## src/rtl/s_trap_if.sv

```systemverilog
// Trap-request, SRET strobe and fetch-redirect bundle between pipeline/fetch and s_trap_ctrl.
// master = pipeline/fetch side, slave = trap controller.
interface s_trap_if #(
  parameter int unsigned XLEN    = 32,
  parameter int unsigned CAUSE_W = 5
);
  logic               trap_req;
  logic               trap_is_irq;
  logic [CAUSE_W-1:0] trap_cause;
  logic [XLEN-1:0]    trap_tval;
  logic [XLEN-1:0]    trap_pc;
  logic               trap_ack;
  logic               sret_pulse;
  logic               redirect_valid;
  logic [XLEN-1:0]    redirect_pc;
  logic               redirect_ready;

  modport master (
    output trap_req, trap_is_irq, trap_cause, trap_tval, trap_pc, sret_pulse, redirect_ready,
    input  trap_ack, redirect_valid, redirect_pc
  );

  modport slave (
    input  trap_req, trap_is_irq, trap_cause, trap_tval, trap_pc, sret_pulse, redirect_ready,
    output trap_ack, redirect_valid, redirect_pc
  );
endinterface

```

## src/rtl/s_trap_ctrl.sv

```systemverilog
// Supervisor trap sequencer: S-mode trap entry, SRET return and fetch redirect handshake.
// Optional macro HARVOS_STVEC_VECTORED_EN enables vectored stvec for interrupts.
module s_trap_ctrl #(
  parameter int unsigned XLEN       = 32,
  parameter int unsigned CAUSE_W    = 5,
  parameter logic [1:0]  RESET_PRIV = 2'b01
) (
  input  logic            clk,
  input  logic            rst,
  s_trap_if.slave         bus,
  input  logic [XLEN-1:0] i_stvec,
  input  logic            i_csr_we,
  input  logic [11:0]     i_csr_addr,
  input  logic [XLEN-1:0] i_csr_wdata,
  output logic [1:0]      o_cur_priv,
  output logic [XLEN-1:0] o_sepc,
  output logic [XLEN-1:0] o_scause,
  output logic [XLEN-1:0] o_stval,
  output logic            o_sstatus_sie,
  output logic            o_sstatus_spie,
  output logic            o_sstatus_spp,
  output logic            o_busy
);

  localparam logic [1:0]  PRIV_U      = 2'b00;
  localparam logic [1:0]  PRIV_S      = 2'b01;
  localparam logic [11:0] CSR_SSTATUS = 12'h100;
  localparam logic [11:0] CSR_SEPC    = 12'h141;
  localparam int unsigned PAD_W       = XLEN - 1 - CAUSE_W;

  typedef enum logic [1:0] {
    IDLE    = 2'd0,
    T_SAVE  = 2'd1,
    T_REDIR = 2'd2,
    R_REDIR = 2'd3
  } state_t;

  state_t             r_state;
  logic [1:0]         r_priv;
  logic [XLEN-1:0]    r_sepc;
  logic [XLEN-1:0]    r_scause;
  logic [XLEN-1:0]    r_stval;
  logic               r_sie;
  logic               r_spie;
  logic               r_spp;
  logic               r_redirect_valid;
  logic [XLEN-1:0]    r_redirect_pc;
  logic               r_irq;
  logic [CAUSE_W-1:0] r_cause;
  logic [XLEN-1:0]    r_tval;
  logic [XLEN-1:0]    r_epc;

  logic               w_wr_sstatus;
  logic               w_wr_sepc;
  logic [XLEN-1:0]    w_base_pc;
  logic [XLEN-1:0]    w_entry_pc;
  logic               w_unused;

  assign w_wr_sstatus = i_csr_we && (i_csr_addr == CSR_SSTATUS);
  assign w_wr_sepc    = i_csr_we && (i_csr_addr == CSR_SEPC);
  assign w_base_pc    = {i_stvec[XLEN-1:2], 2'b00};

`ifdef HARVOS_STVEC_VECTORED_EN
  // Vectored mode only offsets interrupts; exceptions always land on the base.
  assign w_entry_pc = ((i_stvec[1:0] == 2'b01) && r_irq)
                      ? (w_base_pc + (XLEN'(r_cause) << 2))
                      : w_base_pc;
  assign w_unused   = ^{i_csr_wdata[0], bus.trap_pc[1:0]};
`else
  assign w_entry_pc = w_base_pc;
  assign w_unused   = ^{i_csr_wdata[0], bus.trap_pc[1:0], i_stvec[1:0]};
`endif

  always_ff @(posedge clk) begin
    if (rst) begin
      r_state          <= IDLE;
      r_priv           <= RESET_PRIV;
      r_sepc           <= '0;
      r_scause         <= '0;
      r_stval          <= '0;
      r_sie            <= 1'b0;
      r_spie           <= 1'b0;
      r_spp            <= 1'b0;
      r_redirect_valid <= 1'b0;
      r_redirect_pc    <= '0;
      r_irq            <= 1'b0;
      r_cause          <= '0;
      r_tval           <= '0;
      r_epc            <= '0;
    end else begin
      case (r_state)
        IDLE: begin
          if (bus.trap_req) begin
            r_state <= T_SAVE;
            r_irq   <= bus.trap_is_irq;
            r_cause <= bus.trap_cause;
            r_tval  <= bus.trap_tval;
            r_epc   <= {bus.trap_pc[XLEN-1:2], 2'b00};
          end else if (bus.sret_pulse) begin
            r_state          <= R_REDIR;
            r_sie            <= r_spie;
            r_spie           <= 1'b1;
            r_priv           <= r_spp ? PRIV_S : PRIV_U;
            r_spp            <= 1'b0;
            r_redirect_pc    <= r_sepc;
            r_redirect_valid <= 1'b1;
          end
          // Software writes come last so they override the SRET sstatus update.
          if (w_wr_sstatus) begin
            r_sie  <= i_csr_wdata[1];
            r_spie <= i_csr_wdata[5];
            r_spp  <= i_csr_wdata[8];
          end
          if (w_wr_sepc) begin
            r_sepc <= {i_csr_wdata[XLEN-1:2], 2'b00};
          end
        end
        T_SAVE: begin
          r_sepc           <= r_epc;
          r_scause         <= {r_irq, {PAD_W{1'b0}}, r_cause};
          r_stval          <= r_tval;
          r_spie           <= r_sie;
          r_sie            <= 1'b0;
          r_spp            <= (r_priv == PRIV_S);
          r_priv           <= PRIV_S;
          r_redirect_pc    <= w_entry_pc;
          r_redirect_valid <= 1'b1;
          r_state          <= T_REDIR;
        end
        T_REDIR, R_REDIR: begin
          if (bus.redirect_ready) begin
            r_redirect_valid <= 1'b0;
            r_state          <= IDLE;
          end
        end
        default: r_state <= IDLE;
      endcase
    end
  end

  assign bus.trap_ack       = (r_state == IDLE) && bus.trap_req;
  assign bus.redirect_valid = r_redirect_valid;
  assign bus.redirect_pc    = r_redirect_pc;

  assign o_cur_priv     = r_priv;
  assign o_sepc         = r_sepc;
  assign o_scause       = r_scause;
  assign o_stval        = r_stval;
  assign o_sstatus_sie  = r_sie;
  assign o_sstatus_spie = r_spie;
  assign o_sstatus_spp  = r_spp;
  assign o_busy         = (r_state != IDLE);

endmodule

```

## src/flat_wrapper.sv

```systemverilog
// flat-port wrapper written by rule: the top's interface ports become plain ports
module s_trap_ctrl_flat 
#(
  parameter int unsigned XLEN       = 32,
  parameter int unsigned CAUSE_W    = 5,
  parameter logic [1:0]  RESET_PRIV = 2'b01
)
  (clk, rst, i_stvec, i_csr_we, i_csr_addr, i_csr_wdata, o_cur_priv, o_sepc, o_scause, o_stval, o_sstatus_sie, o_sstatus_spie, o_sstatus_spp, o_busy, bus_trap_req, bus_trap_is_irq, bus_trap_cause, bus_trap_tval, bus_trap_pc, bus_sret_pulse, bus_redirect_ready, bus_trap_ack, bus_redirect_valid, bus_redirect_pc);
  s_trap_if #(.XLEN(XLEN), .CAUSE_W(CAUSE_W)) bus_i ();
  input  logic clk;
  input  logic rst;
  input  logic [XLEN-1:0] i_stvec;
  input  logic i_csr_we;
  input  logic [11:0] i_csr_addr;
  input  logic [XLEN-1:0] i_csr_wdata;
  output logic [1:0] o_cur_priv;
  output logic [XLEN-1:0] o_sepc;
  output logic [XLEN-1:0] o_scause;
  output logic [XLEN-1:0] o_stval;
  output logic o_sstatus_sie;
  output logic o_sstatus_spie;
  output logic o_sstatus_spp;
  output logic o_busy;
  input wire logic [$bits(bus_i.trap_req)-1:0] bus_trap_req;
  input wire logic [$bits(bus_i.trap_is_irq)-1:0] bus_trap_is_irq;
  input wire logic [$bits(bus_i.trap_cause)-1:0] bus_trap_cause;
  input wire logic [$bits(bus_i.trap_tval)-1:0] bus_trap_tval;
  input wire logic [$bits(bus_i.trap_pc)-1:0] bus_trap_pc;
  input wire logic [$bits(bus_i.sret_pulse)-1:0] bus_sret_pulse;
  input wire logic [$bits(bus_i.redirect_ready)-1:0] bus_redirect_ready;
  output wire logic [$bits(bus_i.trap_ack)-1:0] bus_trap_ack;
  output wire logic [$bits(bus_i.redirect_valid)-1:0] bus_redirect_valid;
  output wire logic [$bits(bus_i.redirect_pc)-1:0] bus_redirect_pc;
  assign bus_i.trap_req = bus_trap_req;
  assign bus_i.trap_is_irq = bus_trap_is_irq;
  assign bus_i.trap_cause = bus_trap_cause;
  assign bus_i.trap_tval = bus_trap_tval;
  assign bus_i.trap_pc = bus_trap_pc;
  assign bus_i.sret_pulse = bus_sret_pulse;
  assign bus_i.redirect_ready = bus_redirect_ready;
  assign bus_trap_ack = bus_i.trap_ack;
  assign bus_redirect_valid = bus_i.redirect_valid;
  assign bus_redirect_pc = bus_i.redirect_pc;
  s_trap_ctrl #(.XLEN(XLEN), .CAUSE_W(CAUSE_W), .RESET_PRIV(RESET_PRIV)) u_core (.clk(clk), .rst(rst), .bus(bus_i), .i_stvec(i_stvec), .i_csr_we(i_csr_we), .i_csr_addr(i_csr_addr), .i_csr_wdata(i_csr_wdata), .o_cur_priv(o_cur_priv), .o_sepc(o_sepc), .o_scause(o_scause), .o_stval(o_stval), .o_sstatus_sie(o_sstatus_sie), .o_sstatus_spie(o_sstatus_spie), .o_sstatus_spp(o_sstatus_spp), .o_busy(o_busy));
endmodule
```

## config.mk

```make
export PLATFORM = ihp-sg13g2
export DESIGN_NAME = s_trap_ctrl_flat
export DESIGN_NICKNAME = d
export VERILOG_FILES = /design/src/rtl/s_trap_if.sv /design/src/rtl/s_trap_ctrl.sv /design/src/flat_wrapper.sv
export SDC_FILE = /design/constraint.sdc
export NUM_CORES = 1
export LEC_CHECK = 0
export ABC_AREA = 1
export BUFFER_PORTS_ARGS = -buffer_cell sg13g2_buf_1
export CORE_ASPECT_RATIO = 1.75
export CORE_UTILIZATION = 50
export DETAILED_ROUTE_END_ITERATION = 8
export MAX_ROUTING_LAYER = Metal4
export PLACE_DENSITY_LB_ADDON = 0.05
export SYNTH_ARGS = -nofsm -noshare
export SYNTH_HDL_FRONTEND = slang
export SYNTH_SLANG_ARGS = --single-unit
```

## constraint.sdc

```tcl
create_clock -name clk -period 1.2 [get_ports clk]
set_input_delay 0.12 -clock clk [delete_from_list [all_inputs] [get_ports clk]]
set_output_delay 0.12 -clock clk [all_outputs]
set_load 0.03 [all_outputs]
```

# After elaboration in Yosys (flattened, before gate mapping)
# Index checks and enable logic that the tools add are counted.
[totals]
elab_cells = 67
reg_bits = 178
input_bits = 152
[op_classes]
mux = 27
n_eq_ne = 13
n_reduce_logical = 13
[ops]
columns = ["op", "n"]
rows = [
  ["32-bit case mux with 2 select lines", 2],
  ["32-bit 2-to-1 mux", 3],
  ["12-bit by 9-bit == test with 1-bit output (second input constant)", 2],
  ["1-bit 2-to-1 mux", 11],
  ["2-bit 2-to-1 mux", 5],
  ["3-bit AND reduction", 3],
  ["2-bit != test (second input constant)", 3],
  ["3-bit by 2-bit != test with 1-bit output (second input constant)", 2],
  ["1-bit case mux with 2 select lines", 3],
  ["2-bit case mux with 3 select lines", 1],
  ["2-bit AND reduction", 3],
  ["2-bit by 1-bit == test with 1-bit output (second input constant)", 2],
  ["2-bit == test (second input constant)", 2],
  ["2-bit case mux with 2 select lines", 1],
  ["2-bit nonzero test", 2],
  ["1-bit logical AND", 3],
  ["3-bit != test (second input constant)", 1],
  ["1-bit case mux with 3 select lines", 1],
  ["2-bit zero test", 1],
  ["2-bit by 1-bit != test with 1-bit output (second input constant)", 1],
  ["2-bit OR reduction", 1],
]

# Longest topological paths before layout
# Gate-level depths: netlist of the first run.
[logic_depth]
ltp_word = 4
depth_mapped = 10
depth_no_buf = 10

# Worst setup path after synthesis of the first run
# OpenSTA, ideal clock, no wires.
[synth_timing]
kind = "flip-flop to flip-flop"
from = "register u_core.r_state[0]"
to = "register u_core.r_sepc[8], in the netlist u_core.o_sepc[8]"
n_path_buf = 2
stages_incl_launch_ff = 8
slack_ns = 0.266
setup_ns = 0.128
t_arrival_ns = 0.806
required_time_ns = 1.072
path_cell_list = "dfrbpq_1 -> nor2b_1 -> buf_4 -> inv_4 -> buf_1 -> o21ai_1 -> nand2_2 -> a21oi_2"
[synth_via]
elab_chain_cells = 3
word_cells_on_any_way = 6
classes_between = "eq/ne (2); mux (1); reduce/logical (3)"
[synth_rtl]
columns = ["item", "line_no", "text"]
rows = [
  ["start: declaration", "s_trap_ctrl.sv:38", "state_t r_state;"],
  ["start signal: assignment", "s_trap_ctrl.sv:76", "r_state <= IDLE;"],
  ["start signal: assignment", "s_trap_ctrl.sv:94", "r_state <= T_SAVE;"],
  ["start signal: assignment", "s_trap_ctrl.sv:100", "r_state <= R_REDIR;"],
  ["2-bit zero test or 2-bit by 1-bit == test with 1-bit output (tied branches)", "s_trap_ctrl.sv:91", "case (r_state)"],
  ["2-bit by 1-bit != test with 1-bit output (no source line) or 2-bit nonzero test (tied branches)", "--", ""],
  ["2-bit AND reduction (no source line)", "--", ""],
  ["end signal: assignment", "s_trap_ctrl.sv:115", "r_sepc <= {i_csr_wdata[XLEN-1:2], 2'b00};"],
  ["end signal: assignment", "s_trap_ctrl.sv:119", "r_sepc <= r_epc;"],
  ["end: declaration", "s_trap_ctrl.sv:40", "logic [XLEN-1:0] r_sepc;"],
]
# Several ways; a longest one is shown, not always the timed one.
# A chain may end at the register's enable or synchronous reset.

# Final worst setup path of the first run
[layout_timing]
from = "register u_core.r_state[1]"
to = "register u_core.r_redirect_pc[2], in the netlist u_core.bus.redirect_pc[2]"
[layout_via]
elab_chain_cells = 3
word_cells_on_any_way = 7
classes_between = "eq/ne (3); mux (1); reduce/logical (3)"
[layout_rtl]
columns = ["item", "line_no", "text"]
rows = [
  ["2-bit zero test or 2-bit by 1-bit == test with 1-bit output (tied branches)", "s_trap_ctrl.sv:91", ""],
  ["2-bit != test (no source line) or 2-bit nonzero test (tied branches)", "--", ""],
  ["3-bit AND reduction (no source line)", "--", ""],
  ["end signal: assignment", "s_trap_ctrl.sv:105", "r_redirect_pc <= r_sepc;"],
  ["end signal: assignment", "s_trap_ctrl.sv:126", "r_redirect_pc <= w_entry_pc;"],
  ["end: declaration", "s_trap_ctrl.sv:47", "logic [XLEN-1:0] r_redirect_pc;"],
]
# Several ways; a longest one is shown, not always the timed one.

==> results of run 1 <==
power by group:
group	switching, mW	internal, mW
clock network	1.94	3.99
registers	0.198	8.70
logic	1.70	1.32
total	3.83	14.0
cell usage in the layout (no fill, tap or decap), drive strengths merged, types with 34 or more instances in the layout:
master / Yosys / final
o21ai: 139 / 139
tiehi: 1 / 173
a21oi: 229 / 229
nor2b: 34 / 34
nand3: 36 / 36
inv: 79 / 92
nor2: 42 / 42
buf: 104 / 467
dlygate4sd3: 0 / 102
dfrbpq: 173 / 173
what timing repair did:
| item | in CTS | in global routing |
|---|---|---|
| cloned | 0 | 0 |
| setup buffers | 3 | 18 |
| setup endpoints to repair | 24 | 94 |
| hold buffers | 96 | 6 |
| hold endpoints to repair | 97 | 5 |
| gates resized for setup | 14 | 41 |
| pin swaps | 1 | 10 |
routing by layer:
layer	GRT usage	up-vias
Metal1	-	4272
Metal2	0.282	3499
Metal3	0.168	105
Metal4	0.00136	0
Metal5	-	-
worst paths after layout:
check,start,end
setup / recovery,u_core.r_state[1],u_core.bus.redirect_pc[2]
hold / removal,bus_trap_pc[14],u_core.r_epc[14]
setup reg to reg,u_core.r_state[1],u_core.bus.redirect_pc[2]
hold reg to reg,u_core.r_tval[15],u_core.o_stval[15]
area by class of cell:
cell class	count	area (um^2)	area share
inverter	79	454	0.0201
sequential	173	8480	0.375
multi-input combinational	538	5130	0.227
timing repair buffer	520	5470	0.242
tie	204	1480	0.0656
clock inverter	13	70.8	0.00313
clock buffer	49	1500	0.0666
flip-flops by register name, summed over array words and instances (netlist names):
register and flops:
u_core.o_stval 32, u_core.r_tval 32, u_core.bus.redirect_pc 30, u_core.o_sepc 30, u_core.r_epc 30, u_core.o_scause 6, u_core.r_cause 5, u_core.r_state 2
u_core.bus.redirect_valid 1, u_core.o_cur_priv 1, u_core.o_sstatus_sie 1, u_core.o_sstatus_spie 1, u_core.o_sstatus_spp 1, u_core.r_irq 1
cell usage after synthesis (2+ instances only):
cell type / n / share of area
nand2b_2: 28 / 0.027
a21oi_1: 199 / 0.12
dfrbpq_1: 173 / 0.56
inv_4: 2 / 0.0015
inv_1: 77 / 0.028
buf_1: 53 / 0.026
nor2_2: 4 / 0.0029
nand2_1: 18 / 0.0087
nand2_2: 5 / 0.0036
nand2b_1: 3 / 0.0018
nand3b_1: 2 / 0.0017
o21ai_1: 139 / 0.084
nand3_1: 36 / 0.022
buf_8: 4 / 0.0063
buf_2: 38 / 0.023
nor2_1: 38 / 0.018
buf_4: 9 / 0.0087
nor2b_1: 33 / 0.020
a21oi_2: 30 / 0.029
stage by stage:
| step | power, mW | setup WS (ns) | utilization | hold slack [ns] | instance area (um^2) |
|---|---|---|---|---|---|
| 2_1_floorplan | 10.6 | 0.266 | - | 0.258 | 16500 |
| 3_3_place_gp | 11.4 | -0.0183 | 0.634 | 0.276 | 18800 |
| 3_5_place_dp | 11.4 | -0.0315 | 0.634 | 0.282 | 18800 |
| 4_1_cts | 17.6 | -0.00731 | 0.744 | 0.00256 | 22000 |
| 5_1_grt | 18.5 | -0.143 | 0.763 | 0.00398 | 22600 |
| 6_report | 17.8 | -0.0173 | 0.763 | 0.0208 | 22600 |
worst max-delay path, delay by kind of cell (launching register included):
family	cells	cell delay, ns
AND/OR/NAND/NOR	3	0.29
AO/OA/AOI/OAI	2	0.13
buffers and inverters	5	0.46
flip-flops	1	0.21
logic make-up after synthesis:
group / Yosys count
other cells: 2
buf+inv: 183
flops: 173
compound gates: 368
simple gates: 170
==> metrics, run 1 <==
Max Root-Sink Buffers 3; sequential fraction of the synthesis area 0.565; signal arrival time at the worst endpoint 1.46 ns; synthesized area 15000 um^2; max-fanout violation count 1; worst r2r path cells 10; status finished with violations; vias per cell 5.00; actual slew at the worst max-slew pin 0.274 ns; dominant synthesized flop cell dfrbpq_1; # port buffers 251; Placer Congestion 0.713; largest family of logic cells by synthesized area compound AO/OA/AOI/OAI gates; Metal3 routed WL 16000 um; Yosys warnings 1; Crit Path Max Fanout 6; violated checks max-fanout violations, negative setup slack; final worst path period share 1.01; Compound-Gate Fraction of Synth Area 0.233; Critical Path, Cell by Cell nor2_2, buf_2, nand2b_1, nand3_1, inv_4, buf_8, buf_16, buf_1, o21ai_1, a21oi_1; CTS tree built; Clk Latency, worst-skew pair 0.37 ns; core area 29600 um^2; largest net degree at the start of global routing 17; initial antenna violation count 0; clock sink total 173; average size of a mapped cell 16.8 um^2; critical path's slowest cell dfrbpq_2; FF+latch count, synth 173; min-delay worst type in2reg; via count 7876; cts bufs inserted 49; Yosys cell types 24; vias in the first global route 8170; non-filler instance count after layout 1576; Total Routing Usage GR 0.152; top sig layer Metal4; minimum period implied by the final worst setup slack 1.22 ns; initial core utilization 0.507; TNS Setup -0.0396 ns; wl on Metal2 19600 um; share of cells above drive strength 1 0.126; Root Buffer buf_8; xor and xnor area share after synthesis 0; pwr/cell area 790 nW/um^2; relative slew slack 0.891; Starting DRT DRC Count 344; post-route setup slack -0.0173 ns; io pins 288; fillers 1244; R2R setup slack -0.02 ns; clock slew at reported path FFs 0.03 ns; Crit. End Element flop; Leakage Power 629 nW; Die Ht 264 um; Setup CP Type reg2reg; DRC viols 0; first-pass GRT wire length 55400 um; RSZ-0062 raised after global routing yes; Final Slew Violations 0; Worst EP required 1.45 ns; gr ovfl total 0; placed instance count 1391; VDD IR max 11.9 mV; Final setup viols 6; Fin. Hold Viols 0; simple-gate share of the synthesized area 0.108; area delta synth->final 50.5%; slowest stage delay, CP 0.21 ns; skew final 0.0122 ns; DPL Wire Length 27100 um; Die X 166 um; post-synthesis mux area share 0; H-tree depth 5; routed wire length 36200 um; num tapcells 0; Avg WL per Cell 23.0 um; Syn Inst Count 896; Metal4 wire len 633 um; Core Rows 60; max-cap violations 0; die area 43900 um^2; Max Clk Rate 821 MHz; CP Launch Type flop; NumNets Final 1717; ANT nets after route 0; drt first pass iters 4; hold path cells 3; ANT cells 0
No activity file was read; power rests on OpenSTA's default activity.
==> inputs of run 2 (changes only) <==
- ABC_AREA: 1 -> not set
==> run 2 against run 1 <==
The flow finishes with violations (max-fanout violations). Sequential share of layout area up 0.35 points. Area after synthesis down 0.74%. Total power down 9.0%. Critical path type is now reg2out. Largest power group unchanged. First-iteration DRC count up 14%. Non-clock buffer count up 11. Count of clock-buffer cells in the layout unchanged.
==> metrics, run 2 <==
max-fanout violation count 1 (unchanged); worst r2r path cells 9 (-1); TNS Setup 0 ns (+0.0396 ns); Worst EP required 1.08 ns (-0.37 ns); via count 8156 (+3.6%); clock sink total 173 (unchanged); Placer Congestion 0.692 (-2.8%); Yosys cell types 29 (+21%); vias in the first global route 8512 (+4.2%); min-delay src bus_trap_req; Setup CP Type reg2out; Avg WL per Cell 22.4 um (-2.7%); hold path cells 3 (unchanged); drt first pass iters 5 (+1); vias per cell 4.98 (-0.30%); initial antenna violation count 0 (unchanged); final worst path period share 0.952 (-0.0621); top cells by area, synth dfrbpq_1 (57%), a21oi_1 (16%), nand2_1 (13%); Fin. Hold Viols 0 (unchanged); final core occ 0.758 (-0.00426); Crit. End Element output pin; largest net degree at the start of global routing 17 (unchanged); max-cap violations 0 (unchanged); routed wire length 36600 um (+1.1%); Leakage Power 606 nW (-3.7%); count leader, synth nand2_1; dominant cell type by area after synthesis dfrbpq_1; VDD IR max 10.7 mV (-11%); placed instance area 18600 um^2 (-0.98%); min-delay worst type in2reg; most common cell after layout, fill and taps aside buf_1; Final Slew Violations 0 (unchanged); Total Routing Usage GR 0.154 (+0.00156); CP most frequent cell buf_4; slowest stage delay, CP 0.22 ns (about the same); die area 43600 um^2 (-0.61%); Syn Inst Count 950 (+6.0%); CTS tree built; Max Clk Rate 875 MHz (+6.5%); reg-to-reg endpoint u_core.bus.redirect_pc[12]; Yosys warnings 1 (unchanged); critical path's slowest cell dfrbpq_2; average size of a mapped cell 15.7 um^2 (-6.4%); most frequent cells in the layout buf_1 (343), nand2_1 (272), a21oi_1 (258), tiehi (173), dfrbpq_1 (171); relative slew slack 0.918 (+0.0268); initial core utilization 0.505 (-0.00188); CP Launch Type flop; Die Ht 263 um (-0.32%); core area 29500 um^2 (-0.37%); DPL Wire Length 27000 um (-0.38%); minimum period implied by the final worst setup slack 1.14 ns (-0.0745 ns); gr ovfl total 0 (unchanged); Root Buffer buf_8; status finished with violations; dominant synthesized flop cell dfrbpq_1; worst r2r src u_core.r_state[1]; pwr/cell area 725 nW/um^2 (-8.1%); Crit Path Max Fanout 8 (+2); ANT nets after route 0 (unchanged); skew final 0.00635 ns (-0.00589 ns); Metal3 routed WL 16100 um (+1.1%); Max Root-Sink Buffers 3 (unchanged); FF+latch count, synth 173 (unchanged); # port buffers 251 (unchanged); Starting DRT DRC Count 393 (+14%); Bufs and invs on worst path 3 (-2); WHS Endpoint u_core.r_state[0]; H-tree depth 5 (unchanged); crit-path leading delay family buffers and inverters; num tapcells 0 (unchanged); violated checks max-fanout violations; DRC viols 0 (unchanged); Post-synth top cells nand2_1 (273), a21oi_1 (258), dfrbpq_1 (173); Die X 165 um (-0.29%); Core Rows 60 (unchanged); area delta synth->final 50.2%; synthesized area 14900 um^2 (-0.74%); post-route cell area 22400 um^2 (-0.92%); NumNets Final 1778 (+3.6%); ANT cells 0 (unchanged); share of cells above drive strength 1 0.0727 (-0.0529); Final setup viols 0 (-6); R2R setup slack 0.07 ns (+0.09 ns); io pins 288 (unchanged); cts bufs inserted 49 (unchanged); signal arrival time at the worst endpoint 1.02 ns (-0.44 ns); clock slew at reported path FFs 0.03 ns (about the same); actual slew at the worst max-slew pin 0.207 ns (-0.0673 ns); post-synth top area share 0.569 (+0.00420); Critical Path, Cell by Cell nor2_2, nand2_2, inv_4, buf_4, buf_4; non-filler instance count after layout 1637 (+3.9%); sequential fraction of the synthesis area 0.569 (+0.00420); placed instance count 1440 (+3.5%); wl on Metal2 19600 um (about the same); Metal4 wire len 849 um (+34%); Clk Latency, worst-skew pair 0.37 ns (about the same); worst hold slack 0.0254 ns (+0.00459 ns); first-pass GRT wire length 56700 um (+2.3%)
==> run 2: cell count changes after synthesis, moves of 20 or more <==
| cell | delta |
|---|---|
| nand2_1 | +255 |
| buf_1 | +20 |
| a21oi_1 | +59 |
| nand3_1 | -31 |
| a21oi_2 | -30 |
| nor2b_1 | -27 |
| o21ai_1 | -106 |
| inv_1 | -43 |
| nand2b_2 | -28 |
==> run 2: how the worst max path moves through the flow <==
stage	endpoint	cells past startpoint	startpoint	slack, ns
6_report	bus_trap_ack	5	u_core.r_state[1]	0.06
5_1_grt	bus_trap_ack	5	u_core.r_state[1]	-0.01
4_1_cts	bus_trap_ack	5	u_core.r_state[1]	0.004
3_5_place_dp	u_core.bus.redirect_pc[30]	9	u_core.r_state[1]	-0.08
3_3_place_gp	u_core.o_sepc[4]	8	i_csr_addr[10]	0.02
2_1_floorplan	u_core.o_sepc[10]	8	i_csr_we	0.19
==> run 2: tightest hold or removal path, stage by stage <==
cell and delay (ns):
buf_1 0.08, o21ai_1 0.09, a21oi_1 0.06
==> run 2: metal layers <==
metal | vias to the layer above | track usage | part of all wire
Metal5 | - | - | 0
Metal1 | 4394 | - | -
Metal2 | 3630 | 0.284 | 0.54
Metal3 | 132 | 0.172 | 0.44
Metal4 | 0 | 0.00122 | 0.023
==> run 2: logic make-up (layout without fill, tap and decap cells) <==
logic type	count (synthesis)	count (layout)	synth area share
AND/OR/NAND/NOR	337	337	0.172
AO/OA/AOI/OAI	295	295	0.181
flip-flops	173	173	0.569
buffers and inverters	143	628	0.0777
other	2	204	0.000974
==> run 2: timing repair <==
action                                  4_1_cts  5_1_grt
gates cloned                                  0        0
endpoints found under the setup margin       12       67
setup buffers                                 1        5
hold buffers                                129        0
pin swaps                                     0        1
gates resized for setup                       5        7
endpoints found under the hold margin       130        0
==> run 2: final cells by class <==
cell class | instances | area [um^2]
timing repair buffer | 531 | 5380
inverter | 35 | 196
fill | 1296 | 7130
tie | 204 | 1480
sequential | 173 | 8480
multi-input combinational | 632 | 5270
clock buffer | 49 | 1500
clock inverter | 13 | 70.8
==> run 2: report_power, final <==
group / total, mW / switching (mW) / internal [mW]
clock network: 5.91 / 1.92 / 3.99
logic: 1.89 / 1.11 / 0.777
registers: 8.44 / 0.141 / 8.30
==> run 2: through the flow <==
step | setup slack (ns) | power [mW]
3_3_place_gp | 0.0193 | 10.0
2_1_floorplan | 0.193 | 9.46
5_1_grt | -0.0137 | 16.8
4_1_cts | 0.00403 | 16.3
3_5_place_dp | -0.0811 | 10.1
6_report | 0.0572 | 16.2
